===== src/rtl/datapath_pkg.sv =====
// Shared op-codes, flag bit positions and multiply-sequencer state encodings
// for the pipelined register-file/ALU datapath.
package datapath_pkg;

    localparam logic [3:0] OP_ADD   = 4'd0;
    localparam logic [3:0] OP_SUB   = 4'd1;
    localparam logic [3:0] OP_AND   = 4'd2;
    localparam logic [3:0] OP_OR    = 4'd3;
    localparam logic [3:0] OP_XOR   = 4'd4;
    localparam logic [3:0] OP_NOT   = 4'd5;
    localparam logic [3:0] OP_SHL   = 4'd6;
    localparam logic [3:0] OP_SHR   = 4'd7;
    localparam logic [3:0] OP_PASSA = 4'd8;
    localparam logic [3:0] OP_PASSB = 4'd9;
    localparam logic [3:0] OP_INC   = 4'd10;
    localparam logic [3:0] OP_DEC   = 4'd11;
    localparam logic [3:0] OP_MUL   = 4'd12;

    localparam int FLAG_Z = 0;
    localparam int FLAG_C = 1;
    localparam int FLAG_N = 2;

    typedef enum logic {
        MUL_IDLE = 1'b0,
        MUL_BUSY = 1'b1
    } mulState_t;

endpackage


===== src/rtl/datapath_if.sv =====
// Issue/result bundle of the pipelined datapath; the master drives instructions,
// the slave (datapath) returns handshake, results and status.
interface datapath_if #(
    parameter int WIDTH = 8,
    parameter int AW    = 4
);
    logic             issueValid;
    logic             issueReady;
    logic             writeEnable;
    logic             writeSourceSelect;
    logic             muxASelect;
    logic             muxBSelect;
    logic [WIDTH-1:0] extInputData;
    logic [AW-1:0]    destAddress;
    logic [AW-1:0]    aAddress;
    logic [AW-1:0]    bAddress;
    logic [3:0]       aluOpCode;
    logic             resultValid;
    logic [WIDTH-1:0] resultData;
    logic [2:0]       flags;
    logic [WIDTH-1:0] rTop_out;

    modport master (
        output issueValid, writeEnable, writeSourceSelect, muxASelect, muxBSelect,
               extInputData, destAddress, aAddress, bAddress, aluOpCode,
        input  issueReady, resultValid, resultData, flags, rTop_out
    );

    modport slave (
        input  issueValid, writeEnable, writeSourceSelect, muxASelect, muxBSelect,
               extInputData, destAddress, aAddress, bAddress, aluOpCode,
        output issueReady, resultValid, resultData, flags, rTop_out
    );
endinterface


===== src/rtl/datapath_pipe_alu.sv =====
// Combinational single-cycle ALU with {N,C,Z} generation; the multiply result
// is produced by the iterative sequencer and only muxed in here.
module alu_param
    import datapath_pkg::*;
#(
    parameter int WIDTH = 8
) (
    input  logic [3:0]       opCode,
    input  logic [WIDTH-1:0] a,
    input  logic [WIDTH-1:0] b,
    input  logic [WIDTH-1:0] mulLo,
    input  logic             mulHiNonZero,
    output logic [WIDTH-1:0] result,
    output logic [2:0]       flagsOut
);
    logic             carry;
    logic [WIDTH:0]   wide;

    always_comb begin
        result = '0;
        carry  = 1'b0;
        wide   = '0;
        case (opCode)
            OP_ADD:   begin wide = {1'b0, a} + {1'b0, b}; result = wide[WIDTH-1:0]; carry = wide[WIDTH]; end
            OP_SUB:   begin wide = {1'b0, a} - {1'b0, b}; result = wide[WIDTH-1:0]; carry = wide[WIDTH]; end
            OP_AND:   result = a & b;
            OP_OR:    result = a | b;
            OP_XOR:   result = a ^ b;
            OP_NOT:   result = ~a;
            OP_SHL:   begin result = {a[WIDTH-2:0], 1'b0}; carry = a[WIDTH-1]; end
            OP_SHR:   begin result = {1'b0, a[WIDTH-1:1]}; carry = a[0]; end
            OP_PASSA: result = a;
            OP_PASSB: result = b;
            OP_INC:   begin wide = {1'b0, a} + (WIDTH+1)'(1); result = wide[WIDTH-1:0]; carry = wide[WIDTH]; end
            OP_DEC:   begin wide = {1'b0, a} - (WIDTH+1)'(1); result = wide[WIDTH-1:0]; carry = wide[WIDTH]; end
            OP_MUL:   begin result = mulLo; carry = mulHiNonZero; end
            default:  ;
        endcase
        flagsOut         = '0;
        flagsOut[FLAG_Z] = (result == '0);
        flagsOut[FLAG_C] = carry;
        flagsOut[FLAG_N] = result[WIDTH-1];
    end
endmodule


===== src/rtl/datapath_pipe.sv =====
// Two-stage datapath: issue selects/forwards operands into the EX register,
// execute computes, writes back and reports; MUL stalls issue for WIDTH cycles.
//
// state    | meaning
// MUL_IDLE | single-cycle ops flow, issueReady=1
// MUL_BUSY | shift-add multiply iterating, issue stalled
module datapath_pipe
    import datapath_pkg::*;
#(
    parameter  int WIDTH = 8,
    parameter  int NREGS = 16,
    localparam int AW    = $clog2(NREGS)
) (
    input  logic    clk,
    input  logic    reset,
    datapath_if.slave bus
);
    localparam int CW = $clog2(WIDTH + 1);

    logic [WIDTH-1:0]   regFile [NREGS];
    logic               exValid, exWe, exWsel;
    logic [3:0]         exOp;
    logic [WIDTH-1:0]   exA, exB, exExt;
    logic [AW-1:0]      exDest;
    logic               resultValidReg;
    logic [WIDTH-1:0]   resultDataReg;
    logic [2:0]         flagsReg;

    mulState_t          mulState, mulNext;
    logic [CW-1:0]      mulCnt;
    logic [2*WIDTH-1:0] mulAcc, mulCand, mulProd;
    logic [WIDTH-1:0]   mulPlier;

    logic               accept, mulLast, done, wbWrite;
    logic [WIDTH-1:0]   aluResult, wbData, opA, opB;
    logic [2:0]         aluFlags;

    assign accept  = bus.issueValid && bus.issueReady;
    assign mulLast = (mulState == MUL_BUSY) && (mulCnt == CW'(1));
    assign done    = (exValid && (exOp != OP_MUL)) || mulLast;
    // Final shift-add step is folded into the completion edge.
    assign mulProd = mulAcc + (mulPlier[0] ? mulCand : '0);
    assign wbData  = exWsel ? exExt : aluResult;
    assign wbWrite = done && exWe;

    alu_param #(.WIDTH(WIDTH)) u_alu (
        .opCode       (exOp),
        .a            (exA),
        .b            (exB),
        .mulLo        (mulProd[WIDTH-1:0]),
        .mulHiNonZero (|mulProd[2*WIDTH-1:WIDTH]),
        .result       (aluResult),
        .flagsOut     (aluFlags)
    );

    always_comb begin
        opA = regFile[bus.aAddress];
        opB = regFile[bus.bAddress];
        if (wbWrite && (exDest == bus.aAddress)) opA = wbData;
        if (wbWrite && (exDest == bus.bAddress)) opB = wbData;
        if (bus.muxASelect) opA = bus.extInputData;
        if (bus.muxBSelect) opB = bus.extInputData;
    end

    always_comb begin
        mulNext = mulState;
        case (mulState)
            MUL_IDLE: if (accept && (bus.aluOpCode == OP_MUL)) mulNext = MUL_BUSY;
            MUL_BUSY: if (mulCnt == CW'(1)) mulNext = MUL_IDLE;
            default:  mulNext = MUL_IDLE;
        endcase
    end

    always_ff @(posedge clk or posedge reset) begin
        if (reset) mulState <= MUL_IDLE;
        else       mulState <= mulNext;
    end

    always_ff @(posedge clk or posedge reset) begin
        if (reset) begin
            for (int i = 0; i < NREGS; i++) regFile[i] <= '0;
            exValid        <= 1'b0;
            exWe           <= 1'b0;
            exWsel         <= 1'b0;
            exOp           <= '0;
            exA            <= '0;
            exB            <= '0;
            exExt          <= '0;
            exDest         <= '0;
            mulCnt         <= '0;
            mulAcc         <= '0;
            mulCand        <= '0;
            mulPlier       <= '0;
            resultValidReg <= 1'b0;
            resultDataReg  <= '0;
            flagsReg       <= '0;
        end else begin
            exValid <= accept;
            if (accept) begin
                exOp   <= bus.aluOpCode;
                exA    <= opA;
                exB    <= opB;
                exExt  <= bus.extInputData;
                exDest <= bus.destAddress;
                exWe   <= bus.writeEnable;
                exWsel <= bus.writeSourceSelect;
            end
            if (accept && (bus.aluOpCode == OP_MUL)) begin
                mulAcc   <= '0;
                mulCand  <= {{WIDTH{1'b0}}, opA};
                mulPlier <= opB;
                mulCnt   <= CW'(WIDTH);
            end else if (mulState == MUL_BUSY) begin
                mulAcc   <= mulProd;
                mulCand  <= mulCand << 1;
                mulPlier <= mulPlier >> 1;
                mulCnt   <= mulCnt - CW'(1);
            end
            resultValidReg <= done;
            if (done) resultDataReg <= wbData;
            if (done && !exWsel) flagsReg <= aluFlags;
            if (wbWrite) regFile[exDest] <= wbData;
        end
    end

    assign bus.issueReady  = (mulState == MUL_IDLE);
    assign bus.resultValid = resultValidReg;
    assign bus.resultData  = resultDataReg;
    assign bus.flags       = flagsReg;
    assign bus.rTop_out    = regFile[NREGS-1];
endmodule


===== src/flat_wrapper.sv =====
// flat-port wrapper written by rule: the top's interface ports become plain ports
module datapath_pipe_flat import datapath_pkg::*;
#(
    parameter  int WIDTH = 8,
    parameter  int NREGS = 16,
    localparam int AW    = $clog2(NREGS)
)
  (clk, reset, bus_issueValid, bus_writeEnable, bus_writeSourceSelect, bus_muxASelect, bus_muxBSelect, bus_extInputData, bus_destAddress, bus_aAddress, bus_bAddress, bus_aluOpCode, bus_issueReady, bus_resultValid, bus_resultData, bus_flags, bus_rTop_out);
  datapath_if #(.WIDTH(WIDTH)) bus_i ();
  input  logic clk;
  input  logic reset;
  input wire logic [$bits(bus_i.issueValid)-1:0] bus_issueValid;
  input wire logic [$bits(bus_i.writeEnable)-1:0] bus_writeEnable;
  input wire logic [$bits(bus_i.writeSourceSelect)-1:0] bus_writeSourceSelect;
  input wire logic [$bits(bus_i.muxASelect)-1:0] bus_muxASelect;
  input wire logic [$bits(bus_i.muxBSelect)-1:0] bus_muxBSelect;
  input wire logic [$bits(bus_i.extInputData)-1:0] bus_extInputData;
  input wire logic [$bits(bus_i.destAddress)-1:0] bus_destAddress;
  input wire logic [$bits(bus_i.aAddress)-1:0] bus_aAddress;
  input wire logic [$bits(bus_i.bAddress)-1:0] bus_bAddress;
  input wire logic [$bits(bus_i.aluOpCode)-1:0] bus_aluOpCode;
  output wire logic [$bits(bus_i.issueReady)-1:0] bus_issueReady;
  output wire logic [$bits(bus_i.resultValid)-1:0] bus_resultValid;
  output wire logic [$bits(bus_i.resultData)-1:0] bus_resultData;
  output wire logic [$bits(bus_i.flags)-1:0] bus_flags;
  output wire logic [$bits(bus_i.rTop_out)-1:0] bus_rTop_out;
  assign bus_i.issueValid = bus_issueValid;
  assign bus_i.writeEnable = bus_writeEnable;
  assign bus_i.writeSourceSelect = bus_writeSourceSelect;
  assign bus_i.muxASelect = bus_muxASelect;
  assign bus_i.muxBSelect = bus_muxBSelect;
  assign bus_i.extInputData = bus_extInputData;
  assign bus_i.destAddress = bus_destAddress;
  assign bus_i.aAddress = bus_aAddress;
  assign bus_i.bAddress = bus_bAddress;
  assign bus_i.aluOpCode = bus_aluOpCode;
  assign bus_issueReady = bus_i.issueReady;
  assign bus_resultValid = bus_i.resultValid;
  assign bus_resultData = bus_i.resultData;
  assign bus_flags = bus_i.flags;
  assign bus_rTop_out = bus_i.rTop_out;
  datapath_pipe #(.WIDTH(WIDTH), .NREGS(NREGS)) u_core (.clk(clk), .reset(reset), .bus(bus_i));
endmodule

===== config.mk =====
export PLATFORM = asap7
export DESIGN_NAME = datapath_pipe_flat
export DESIGN_NICKNAME = d
export VERILOG_FILES = /design/src/rtl/datapath_pkg.sv /design/src/rtl/datapath_if.sv /design/src/rtl/datapath_pipe_alu.sv /design/src/rtl/datapath_pipe.sv /design/src/flat_wrapper.sv
export SDC_FILE = /design/constraint.sdc
export NUM_CORES = 1
export LEC_CHECK = 0
export BUFFER_PORTS_ARGS = -buffer_cell BUFx2_ASAP7_75t_R
export CAP_MARGIN = 20
export CORE_MARGIN = 2.5
export CORE_UTILIZATION = 55
export CORNER = TC
export CTS_BUF_LIST = BUFx4_ASAP7_75t_R BUFx8_ASAP7_75t_R BUFx16f_ASAP7_75t_R
export CTS_CLUSTER_SIZE = 30
export DETAILED_ROUTE_END_ITERATION = 16
export PLACE_DENSITY = 0.74
export SYNTH_ARGS = -nofsm -noshare
export SYNTH_HDL_FRONTEND = slang
export SYNTH_SLANG_ARGS = --single-unit

===== constraint.sdc =====
# times in ps, capacitances in fF
create_clock -name clk -period 1502 [get_ports clk]
set_clock_uncertainty 5 [all_clocks]
set_input_delay 150.2 -clock clk [delete_from_list [all_inputs] [get_ports clk]]
set_output_delay 150.2 -clock clk [all_outputs]
set_load 2 [all_outputs]

Yosys cells after proc, flatten, opt, wreduce, memory -nomap -nowiden:

Cells that the tools add are included.

* bitwise operators: 8
* multiply operators: 0
* shifts and indexed selects: 0
* magnitude comparators: 4
* equal/unequal tests: 17
* reductions and logical operators: 15
* div/mod/pow operators: 0
* $add $sub $neg: 6
* mux-type cells: 28

Operators with widths (count)
* 128-bit bitwise mux: 1
* 8-bit one-hot mux with 13 select lines: 1
* 8-bit 2-to-1 mux: 12
* 16-bit 2-to-1 mux: 5
* 8-bit binary-select mux with 4-bit select: 2
* 8-bit demux with 4-bit select: 1
* 4-bit == test (second input constant): 6
* 16-bit adder: 1
* 4-bit by 3-bit == test with 1-bit output (second input constant): 4
* 5-bit greater-or-equal comparator (second input constant): 3
* 4-bit NOT with 5-bit output: 3
* 8-bit by 1-bit adder with 9-bit output (second input constant): 1
* 8-bit by 8-bit adder with 9-bit output: 1
* 1-bit logical AND: 9
* 8-bit by 1-bit subtractor with 9-bit output (second input constant): 1
* 8-bit by 8-bit subtractor with 9-bit output: 1
* 8-bit bitwise AND: 1
* 4-bit by 1-bit == test with 1-bit output (second input constant): 2
* 4-bit by 2-bit == test with 1-bit output (second input constant): 2
* 4-bit == test: 2
* 8-bit zero test: 1
* 4-bit 2-to-1 mux: 2
* 8-bit NOT: 1
* 8-bit bitwise OR: 1
* other kinds (13): 14

* register bits after elaboration: 220
* memory bits (read-only): 0
* bits of input ports: 31
* word-level logic and storage cells: 110
* memory bits (writable): 0
* latch bits: 0
* memories kept: 0

Depth between registers and ports, before layout:

Gate-level depths: netlist of run 1.

* word-level depth: 8
* mapped depth: 20
* mapped depth without buffers: 18

Hierarchy:

Synthesis of run 1 repeated with hierarchy kept, for this count alone.

* cell total of the unflattened synthesis: 1886
* area total of the unflattened synthesis: 240.366 um^2

By module, submodules not included
* datapath_pipe: instances 1, cells each 1596, area an instance 209.500 um^2
* alu_param: instances 1, cells each 290, area an instance 30.866 um^2

Worst setup path before layout of run 1:

No wires, ideal clock.

* path kind: reg2reg
* start: register u_core.exA[0]
* end: register u_core.mulPlier[6]
* slack: 869.0 ps
* data arrival time: 619.3 ps
* cell stages (with the launch flop): 21
* data required time: 1488.3 ps
* clock period less this slack: 633.0 ps
* setup time: 8.7 ps
* buffers on the path: 3
* cell sequence: DFFASRHQNx1 > BUFx3 > BUFx2 > AND2x2 > FAx1 > MAJx2 > MAJx2 > MAJx2 > AO21x1 > OAI21x1 > FAx1 > AO32x1 > AO21x1 > OR4x1 > AO221x1 > AO221x1 > OA21x2 > BUFx3 > OA211x2 > AO21x1 > AO221x1

* cells in the longest elaborated chain, start to end: 6

RTL lines
* start, declared: RTL line datapath_pipe.sv:23 `logic [WIDTH-1:0] exA, exB, exExt;`
* start signal, assigned: RTL line datapath_pipe.sv:101 `exA <= opA;`
* 8-bit by 1-bit subtractor with 9-bit output (tied with other cells): RTL line datapath_pipe_alu.sv:35 `OP_DEC: begin wide = {1'b0, a} - (WIDTH+1)'(1); result = wide[WIDTH-1:0]; carry = wide[WIDTH]; end`
* 8-bit one-hot mux with 13 select lines (*): RTL line datapath_pipe_alu.sv:23 `case (opCode)`
* 8-bit 2-to-1 mux (*): RTL line datapath_pipe.sv:43 `assign wbData = exWsel ? exExt : aluResult;`
* 8-bit 2-to-1 mux (*): RTL line datapath_pipe.sv:60 `if (wbWrite && (exDest == bus.bAddress)) opB = wbData;`
* 8-bit 2-to-1 mux (*): RTL line datapath_pipe.sv:62 `if (bus.muxBSelect) opB = bus.extInputData;`
* 8-bit 2-to-1 mux (*): RTL line datapath_pipe.sv:108 `if (accept && (bus.aluOpCode == OP_MUL)) begin`
* end signal, assigned: RTL line datapath_pipe.sv:111 `mulPlier <= opB;`
* end signal, assigned: RTL line datapath_pipe.sv:116 `mulPlier <= mulPlier >> 1;`
* end, declared: RTL line datapath_pipe.sv:32 `logic [WIDTH-1:0] mulPlier;`

Every way passes the cells marked *; elsewhere a longest branch is shown, timed or not.
A chain may end at the register's enable or synchronous reset.

Worst setup path in the final report of run 1:

Same ends and word-level chain as after synthesis.

==> impl_metrics.toml, run 1 <==
[outcome]
outcome = "completed"

[logic_synthesis]
synthTopCellsByCount = "DFFASRHQNx1, AO21x1, NAND2x1"
synth_top_area_frac = 0.363
ys_ff_latch = 220
synth_cell_type_count = 47
synth.most_common_cell = "DFFASRHQNx1"
yosys_warnings = 1
synth_area_leader_cell = "DFFASRHQNx1"
ys_seq_area_frac = 0.363
synth_area_leaders = "DFFASRHQNx1, OA211x2, AO21x1"
synthesis.area_um2 = 230
synthCells = 1786
synth.avg_cell_area_um2 = 0.129
ys.flop_type = "DFFASRHQNx1"
async_reset_ff_frac = 1.00

[global_routing]
grt.busiest_layer = "M2"
grt_pass1_vias = 15300
grt_max_degree = 93
grtUsagem2 = 0.228
grt_use_m3 = 0.215
grt.overflow.total = 0
use_m4 = 0.0199
grt_use_total = 0.0997
grt_pass1_wl_mm = 8.46

[detailed_routing]
finalWirelength_mm = 5.56
wl_per_cell_um = 2.65
drc = 0
via_per_inst = 8.35
drt_iter0_markers = 637
route.antenna.remaining_nets = 0
vias = 17600
dr.pass1.iters = 4

[timing]
hold_violations = 0
fin_crit_ps = 700
slew_headroom = 0.0731
min_period_over_period = 0.466
tightest_slew_ps = 297
rsz0062_at_grt = "no"
setup_viol = 0
report.final.slew_viol_count = 0
fmax_ghz = 1.43
finalSetupTns_ps = 0

[clock_tree]
insertion_delay_ps = 104
cts_resized = 0
clock_path_buffers = 3
clockRootBuffer = "BUFx4"
cts_inserted_buffers = 28
cts.clk_slew.worst_paths_ps = 16
htreeDepth = 1
clock-sinks = 220
cts_setup_buffers = 0
tritoncts = "built"
postCtsHoldBufs = 0

[floorplan]
fp.dieH_um = 25.4
rows = 74
die_width_um = 25.4
start_util = 0.565
dieArea_um2 = 648
io_pins = 52
core_area_um2 = 407

[worst_hold_path]
whs_path_depth = 1
hp-start = "u_core.bus.flags[2]"
holdPathEnd = "u_core.bus.flags[2]"
min_path_type = "flop to flop"

[layout]
diodes = 0
drive_above_1_share = 0.271
final_nets = 1974
area_delta_synth_final_pct = 6.03

[worst_setup_path]
critical_path.top_delay_family = "compound AO/OA/AOI/OAI gates"
cp.arrival_ps = 791
critPathMaxFanout = 19
path_buf_inv = 0
required_ps = 1593
crit_type = "flop to flop"
cp_slowest_cell = "DFFASRHQNx1"
rr_startpoint = "u_core.exA[0]"
critPathMaxStageDelay_ps = 110
worstSetupStartpointType = "flop"
rrSetupSlack_ps = 802
reg2reg_depth = 17
r2r_end = "u_core.mulPlier[6]"
crit_path_cell_trace = "AND2x2 -> FAx1 -> MAJx2 -> MAJx2 -> MAJx2 -> AO21x1 -> OAI21x1 -> FAx1 -> AO32x1 -> AO21x1 -> OR4x1 -> AO221x1 -> AO221x1 -> OA21x2 -> OA211x2 -> AO21x1 -> AO221x1"
crit_path_end_kind = "flop"

[pwr]
seqPwrFrac = 0.355
irDropWorstVdd_v = 0.00158
powerDensity_nw_per_um2 = 4520
leakagePower_nw = 163
swShare = 0.412
p_int_w = 0.000648
switchingPower_w = 0.000454
power.share.combinational = 0.510
total_power_w = 0.00110
clkPwrFrac = 0.135

[placement]
hpwl_mm = 3.78
gp_congestion = 0.617
port_buffers = 51

[run]
cap_violations = 0
per-layer routing:
layer	vias to the layer above	routed length [um]
M1	6216	-
M2	9899	1830
M3	1334	2900
M4	120	679
M5	0	154
M6	0	0
M7	-	0
how the worst max path moves through the flow:
stage | startpoint | end | slack, ps | cells after the start
global placement | u_core.exA[0] | u_core.mulPlier[6] | 821 | 17
global route | u_core.exA[0] | u_core.mulPlier[6] | 789 | 17
finish | u_core.exA[0] | u_core.mulPlier[6] | 802 | 17
detailed placement | u_core.exA[0] | u_core.mulPlier[6] | 815 | 17
CTS | u_core.exA[0] | u_core.mulPlier[6] | 812 | 17
floorplan | reset | u_core.bus.flags[0] | 742 | 1
flip-flops by register name (all words and copies together), names as in the netlist:
signal and flops:
u_core.regFile 120, u_core.mulAcc 16, u_core.exExt 8, u_core.exA 8, u_core.mulPlier 8, u_core.exWsel 1, u_core.exOp 4, u_core.bus.resultValid 1
u_core.exDest 4, u_core.mulState 1, u_core.mulCnt 4, u_core.exB 8, u_core.bus.flags 3, u_core.bus.resultData 8, u_core.exValid 1, u_core.exWe 1
u_core.bus.rTop_out 8, u_core.mulCand 16
cells in the final DEF (no fill, tap or decap), drive strengths merged, types with 2 or more instances in the layout:
master	Yosys	routed
OA222	2	2
OA22	6	6
OR3	101	101
NAND3	2	2
AND5	3	3
AOI21	18	18
FA	7	7
MAJ	22	22
XNOR2	46	46
AND2	42	42
AOI211	2	2
BUF	163	107
AO22	3	3
AO31	2	2
NOR2	159	159
AND3	45	45
XOR2	6	6
AO21	212	212
AND4	20	20
OAI22	7	7
OR5	6	6
OA31	4	4
OR2	27	27
OA211	172	172
OA21	76	76
TIEHI	1	220
DFFASRHQN	220	220
AO221	12	12
NAND2	177	177
OAI21	42	42
OR4	16	16
INV	151	157
AO32	8	8
AO211	2	2
power by group through the flow:
| stage | registers (W) | logic, W | clock network (W) |
|---|---|---|---|
| 2_1_floorplan | 0.000345 | 0.000541 | 0 |
| 3_3_place_gp | 0.000391 | 0.000542 | 0 |
| 3_5_place_dp | 0.000393 | 0.000547 | 0 |
| 4_1_cts | 0.000390 | 0.000549 | 0.000149 |
| 5_1_grt | 0.000397 | 0.000587 | 0.000156 |
| 6_report | 0.000391 | 0.000562 | 0.000148 |
kinds of logic (layout without fill, tap and decap cells):
kind of cell,Yosys count,after routing,synth area share
simple gates,598,598,0.232
fa+ha+maj,29,29,0.0188
compound gates,572,572,0.267
xor+xnor,52,52,0.0365
buf+inv,314,264,0.0827
flops,220,220,0.363
other cells,1,220,0.000190
per-stage QoR:
step	cell area (um^2)	utilization	setup slack, ps	hold slack [ps]	std cells
after CTS	243	0.598	812	54.5	2098
after floorplan	240	-	742	51.1	2005
after global placement	236	0.580	821	53.6	2049
final	244	0.599	802	54.5	2103
after global routing	244	0.599	789	56.0	2103
after detailed placement	236	0.580	815	54.9	2049
layout make-up:
cell class / instances / area [um^2]
Tap cell: 148 / 4.32
Timing Repair Buffer: 64 / 5.18
Inverter: 151 / 6.74
Sequential cell: 220 / 83.4
Clock inverter: 6 / 0.423
Fill cell: 2165 / 163
Multi-Input combinational cell: 1251 / 128
Tie cell: 220 / 9.62
Clock buffer: 43 / 6.65
Note: power is estimated with default switching activity, not from simulation.
==> run 2: changes to the inputs <==
Settings changed: PLACE_DENSITY 0.74 to 0.77.
Clock period 1502 ps to 575 ps, I/O delays scaled along.
==> run 2 against run 1 <==
The run now ends with negative setup slack unresolved. Final cell count grew 3.1%. Count of clock-buffer cells in the layout shrank 7. Core utilization grew 1.3 points. Design area grew 2.1%. Critical path depth grew 1. Critical path type unchanged.
==> impl_metrics.toml, run 2 (same netlist as run 1, synthesis figures left out) <==
[layout]
fill_cells = 2186
largest_reg_flops = 120
layout_common_cells = "DFFASRHQNx1, TIEHIx1, AO21x1"
top_register = "u_core.regFile"
diodes = 0
drive_above_1_share = 0.295
final_nets = 2044
layout.cells.non_filler = 2169
reg.largest.list = "u_core.regFile (120), u_core.mulAcc (16), u_core.mulCand (16)"
post-route-util = 0.612
area_delta_synth_final_pct = 8.27

[worst_setup_path]
worstSetupStartpointType = "flop"
critPathMaxFanout = 3
rr_startpoint = "u_core.exB[0]"
rrSetupSlack_ps = -7
r2r_end = "u_core.mulPlier[6]"
crit_path_end_kind = "flop"
reg2reg_depth = 18
cp.arrival_ps = 672
required_ps = 665
crit_type = "flop to flop"

[clock_tree]
clock-sinks = 220
htreeDepth = 1
cts_resized = 0
insertion_delay_ps = 105
tritoncts = "built"
clockRootBuffer = "BUFx4"
cts.clk_slew.worst_paths_ps = 17
clock_path_buffers = 3
cts_inserted_buffers = 27

[floorplan]
fp.dieH_um = 25.4
dieArea_um2 = 648
io_pins = 52
start_util = 0.565
die_width_um = 25.4
rows = 74
core_area_um2 = 407

[pwr]
leakagePower_nw = 169
powerDensity_nw_per_um2 = 11600
irDropWorstVdd_v = 0.00418

[worst_hold_path]
min_path_type = "input port to flop"
whs_path_depth = 4
holdPathEnd = "u_core.exA[5]"
hp-start = "bus_muxASelect"

[placement]
port_buffers = 51
gp_congestion = 0.618
hpwl_mm = 3.88
dp.cells = 2086

[global_routing]
grt.overflow.total = 0
grt_use_total = 0.0993
grt_max_degree = 98
grt_pass1_wl_mm = 8.45
grt_pass1_vias = 15500

[detailed_routing]
drc = 0
finalWirelength_mm = 5.54
vias = 17800
route.antenna.remaining_nets = 0
drt_iter0_markers = 585
via_per_inst = 8.21
dr.pass1.iters = 4
wl_per_cell_um = 2.55

[timing]
rsz0062_at_grt = "yes"
min_period_over_period = 1.01
hold_violations = 0
report.final.slew_viol_count = 0
slew_headroom = 0.285
tightest_slew_ps = 229
fin_crit_ps = 582
worst_slack_ps = -7.23
setup_viol = 3
fmax_ghz = 1.72

[run]
cap_violations = 0

[outcome]
outcome = "finished with violations"
violations = "negative setup slack"
==> run 2: worst max-delay path, cell delays in order (launching register included) <==
cell and delay, ps:
DFFASRHQNx1 60, INVx1 13, AND2x4 20, FAx1 30, MAJx2 33, MAJx2 26
MAJx2 25, AO21x1 19, OAI21x1 16, FAx1 53, AO32x1 35, AO21x1 23
OR4x1 32, AO221x1 31, AO221x1 38, OA21x2 30, OA211x2 32, AO21x1 25
AO221x1 30
==> run 2: final cells by class <==
cell class | count | area (um^2) | share of cell area
Multi-Input combinational cell | 1251 | 128 | 0.512
Inverter | 151 | 6.77 | 0.0272
Clock inverter | 8 | 0.569 | 0.00228
Tap cell | 148 | 4.32 | 0.0173
Tie cell | 220 | 9.62 | 0.0387
Sequential cell | 220 | 83.4 | 0.335
Clock buffer | 36 | 5.86 | 0.0235
Timing Repair Buffer | 135 | 10.9 | 0.0437
==> run 2: power breakdown <==
group / switching [W] / total, W / internal (W)
Sequential: 0.000245 / 0.000960 / 0.000715
Clock: 0.000166 / 0.000365 / 0.000198
Combinational: 0.000785 / 0.00157 / 0.000790
Total: 0.00120 / 0.00290 / 0.00170
==> run 2: timing repair <==
item	4_1_cts	5_1_grt
setup endpoints to repair	4	7
endpoints found under the hold margin	124	7
setup buffers	2	2
hold buffers	30	5
pin swaps	3	1
==> run 2: worst max-delay path by stage <==
stage / startpoint / to / slack [ps] / cells after the start
detailed placement: u_core.exB[0] / u_core.mulPlier[6] / -8 / 18
floorplan: u_core.exA[0] / u_core.mulPlier[6] / -43 / 20
global placement: u_core.exB[0] / u_core.mulPlier[6] / -6 / 18
global route: u_core.exB[0] / u_core.mulPlier[6] / -20 / 18
CTS: u_core.exB[0] / u_core.mulPlier[6] / -0.5 / 18
finish: u_core.exB[0] / u_core.mulPlier[6] / -7 / 18
==> run 2: per-layer routing <==
metal	vias to the layer above	routed length [um]	track usage
M5	2	163	0.0176
M2	9864	1760	0.217
M1	6352	-	-
M4	147	762	0.0281
M3	1439	2850	0.217
M6	0	0	0
M7	-	0	0
==> run 2: metrics by stage <==
step	area, um^2	TNS, ps	power, W	worst slack [ps]	hold WS [ps]
2_1_floorplan	240	-271	0.00232	-42.5	51.1
3_3_place_gp	240	-7.44	0.00249	-5.52	54.1
3_5_place_dp	240	-13.5	0.00251	-7.77	55.2
4_1_cts	248	-0.529	0.00288	-0.529	0.945
5_1_grt	249	-64.6	0.00299	-20.4	0.320
6_report	249	-11.5	0.00290	-7.23	5.62
==> run 3: changes to the inputs <==
Settings changed: CORE_UTILIZATION 55 to 50, PLACE_DENSITY 0.77 to 0.71.
==> run 3 against run 2 <==
The run still ends with negative setup slack unresolved. Register-to-register slack improved by 2 ps. Sequential share of layout area increased by 0.32 points. Maximum frequency increased by 0.30%. Non-clock buffer count is 27 lower. Count of clock-buffer cells in the layout decreased by 17. Core utilization is 6.5 points lower. First-iteration DRC count fell by 20%. Sequential power is 0.6% higher. Critical path depth is the same. Setup slack improved by 1.8 ps. Routed wire length increased by 0.92%.
==> impl_metrics.toml, run 3 (same netlist as run 1, synthesis figures left out) <==
[layout]
drive_above_1_share = 0.278
reg.largest.list = "u_core.regFile (120), u_core.mulAcc (16), u_core.mulCand (16)"
design_area_um2 = 247
layout_common_cells = "DFFASRHQNx1, TIEHIx1, AO21x1"
diodes = 0
multi_input_area_um2 = 128
seqCellArea_um2 = 83.4
fill_cells = 2423
top_register = "u_core.regFile"
largest_reg_flops = 120
area_delta_synth_final_pct = 7.23
final_nets = 2005

[clock_tree]
htreeDepth = 1
insertion_delay_ps = 85
cts_inserted_buffers = 15
clockRootBuffer = "BUFx8"
clock_path_buffers = 3
clock-sinks = 220
tritoncts = "built"
cts.clk_slew.worst_paths_ps = 19

[outcome]
outcome = "finished with violations"
violations = "negative setup slack"

[timing]
slew_headroom = 0.172
min_period_over_period = 1.01
rsz0062_at_grt = "yes"
report.final.slew_viol_count = 0
fin_crit_ps = 580
worst_slack_ps = -5.47
fmax_ghz = 1.72
hold_violations = 0
tightest_slew_ps = 265
setup_viol = 3

[detailed_routing]
vias = 17400
via_per_inst = 8.16
route.antenna.remaining_nets = 0
dr.pass1.iters = 4
drc = 0
drt_iter0_markers = 469
finalWirelength_mm = 5.59
wl_per_cell_um = 2.62

[worst_setup_path]
critPathMaxStageDelay_ps = 60
worstSetupStartpointType = "flop"
cp_slowest_cell = "DFFASRHQNx1"
reg2reg_depth = 18
crit_path_cell_trace = "INVx1 -> AND2x4 -> FAx1 -> MAJx2 -> MAJx2 -> MAJx2 -> AO21x1 -> OAI21x1 -> FAx1 -> AO32x1 -> AO21x1 -> OR4x1 -> AO221x1 -> AO221x1 -> OA21x2 -> OA211x2 -> AO21x1 -> AO221x1"
critPathMaxFanout = 3
crit_type = "flop to flop"
rr_startpoint = "u_core.exB[0]"
cp.arrival_ps = 652
crit_path_end_kind = "flop"
r2r_end = "u_core.mulPlier[6]"
required_ps = 647
rrSetupSlack_ps = -5

[worst_hold_path]
whs_path_depth = 3
min_path_type = "input port to flop"
hp-start = "bus_destAddress[0]"
holdPathEnd = "u_core.exDest[0]"

[pwr]
powerDensity_nw_per_um2 = 11700
leakagePower_nw = 167
irDropWorstVdd_v = 0.00540
total_power_w = 0.00288

[placement]
hpwl_mm = 3.89
gp_congestion = 0.602
postPlaceCellArea_um2 = 240
port_buffers = 51

[floorplan]
io_pins = 52
die_width_um = 26.4
dieArea_um2 = 699
core_area_um2 = 450
fp.dieH_um = 26.4
start_util = 0.511
rows = 78

[global_routing]
grt.overflow.total = 0
grt_pass1_vias = 15000
grt_pass1_wl_mm = 8.45
grt_use_total = 0.0916
grt_max_degree = 116

[run]
cap_violations = 0
run 3: cell count changes in the layout (fill, tap and decap cells not counted):
cell and change:
BUFx3 -5, BUFx2 -26, BUFx8 -25, INVx4 -1, BUFx4 -4, INVx5 -1, BUFx6f +4, CKINVDCx5p33 +1
INVx2 -3, INVx6 +1, BUFx16f +12
run 3: repair_timing:
| action | in CTS | in global routing |
|---|---|---|
| resized for setup | 0 | 0 |
| pin swaps | 3 | 2 |
| hold buffers | 9 | 0 |
| setup endpoints to repair | 4 | 20 |
| setup buffers | 2 | 3 |
| hold endpoints to repair | 10 | 0 |
run 3: how the worst max path moves through the flow:
stage | start | endpoint | cells past startpoint
CTS | u_core.exB[0] | u_core.mulPlier[6] | 18
finish | u_core.exB[0] | u_core.mulPlier[6] | 18
global route | u_core.exB[0] | u_core.mulPlier[6] | 18
global placement | u_core.exB[0] | u_core.mulPlier[6] | 18
detailed placement | u_core.exB[0] | u_core.mulPlier[6] | 18
floorplan | u_core.exA[0] | u_core.mulPlier[6] | 20
run 3: where the power goes:
group	switching, W	total, W	internal, W
sequential	0.000251	0.000966	0.000715
combinational	0.000774	0.00156	0.000786
clock	0.000166	0.000349	0.000183
total	0.00119	0.00288	0.00168
run 3: layout make-up:
type                    instances  area share
multi-input cells            1251       0.517
flip-flops and latches        220       0.338
tie cells                     220      0.0390
repair buffers                108      0.0370
inverters                     151      0.0274
clock buffers                  19      0.0200
well taps                     156      0.0184
clock inverters                 5     0.00260
run 3: worst max-delay path: cells and delay by family, from the launching register on:
family / cells / cell delay, ps
adder cells (fa/ha/maj): 5 / 165
flip-flops: 1 / 60
AND/OR/NAND/NOR: 2 / 53
AO/OA/AOI/OAI: 10 / 276
buffers and inverters: 1 / 13
run 3: metrics by stage:
stage	util	hold slack (ps)	setup TNS [ps]	worst slack [ps]	instances
CTS	0.547	0.0114	-3.42	-3.42	2127
global route	0.548	0.484	-124	-21.3	2130
floorplan	-	51.1	-271	-42.5	2005
finish	0.548	4.21	-8.59	-5.47	2130
global placement	0.533	54.1	-16.5	-8.41	2092
detailed placement	0.533	55.8	-26.9	-11.0	2092
run 3: routing by layer:
layer	vias up	GRT usage	wire length [um]
M3	1159	0.198	2890
M5	2	0.0178	166
M4	99	0.0192	591
M7	-	0	0
M2	9846	0.207	1930
M1	6266	-	-
M6	0	0	0
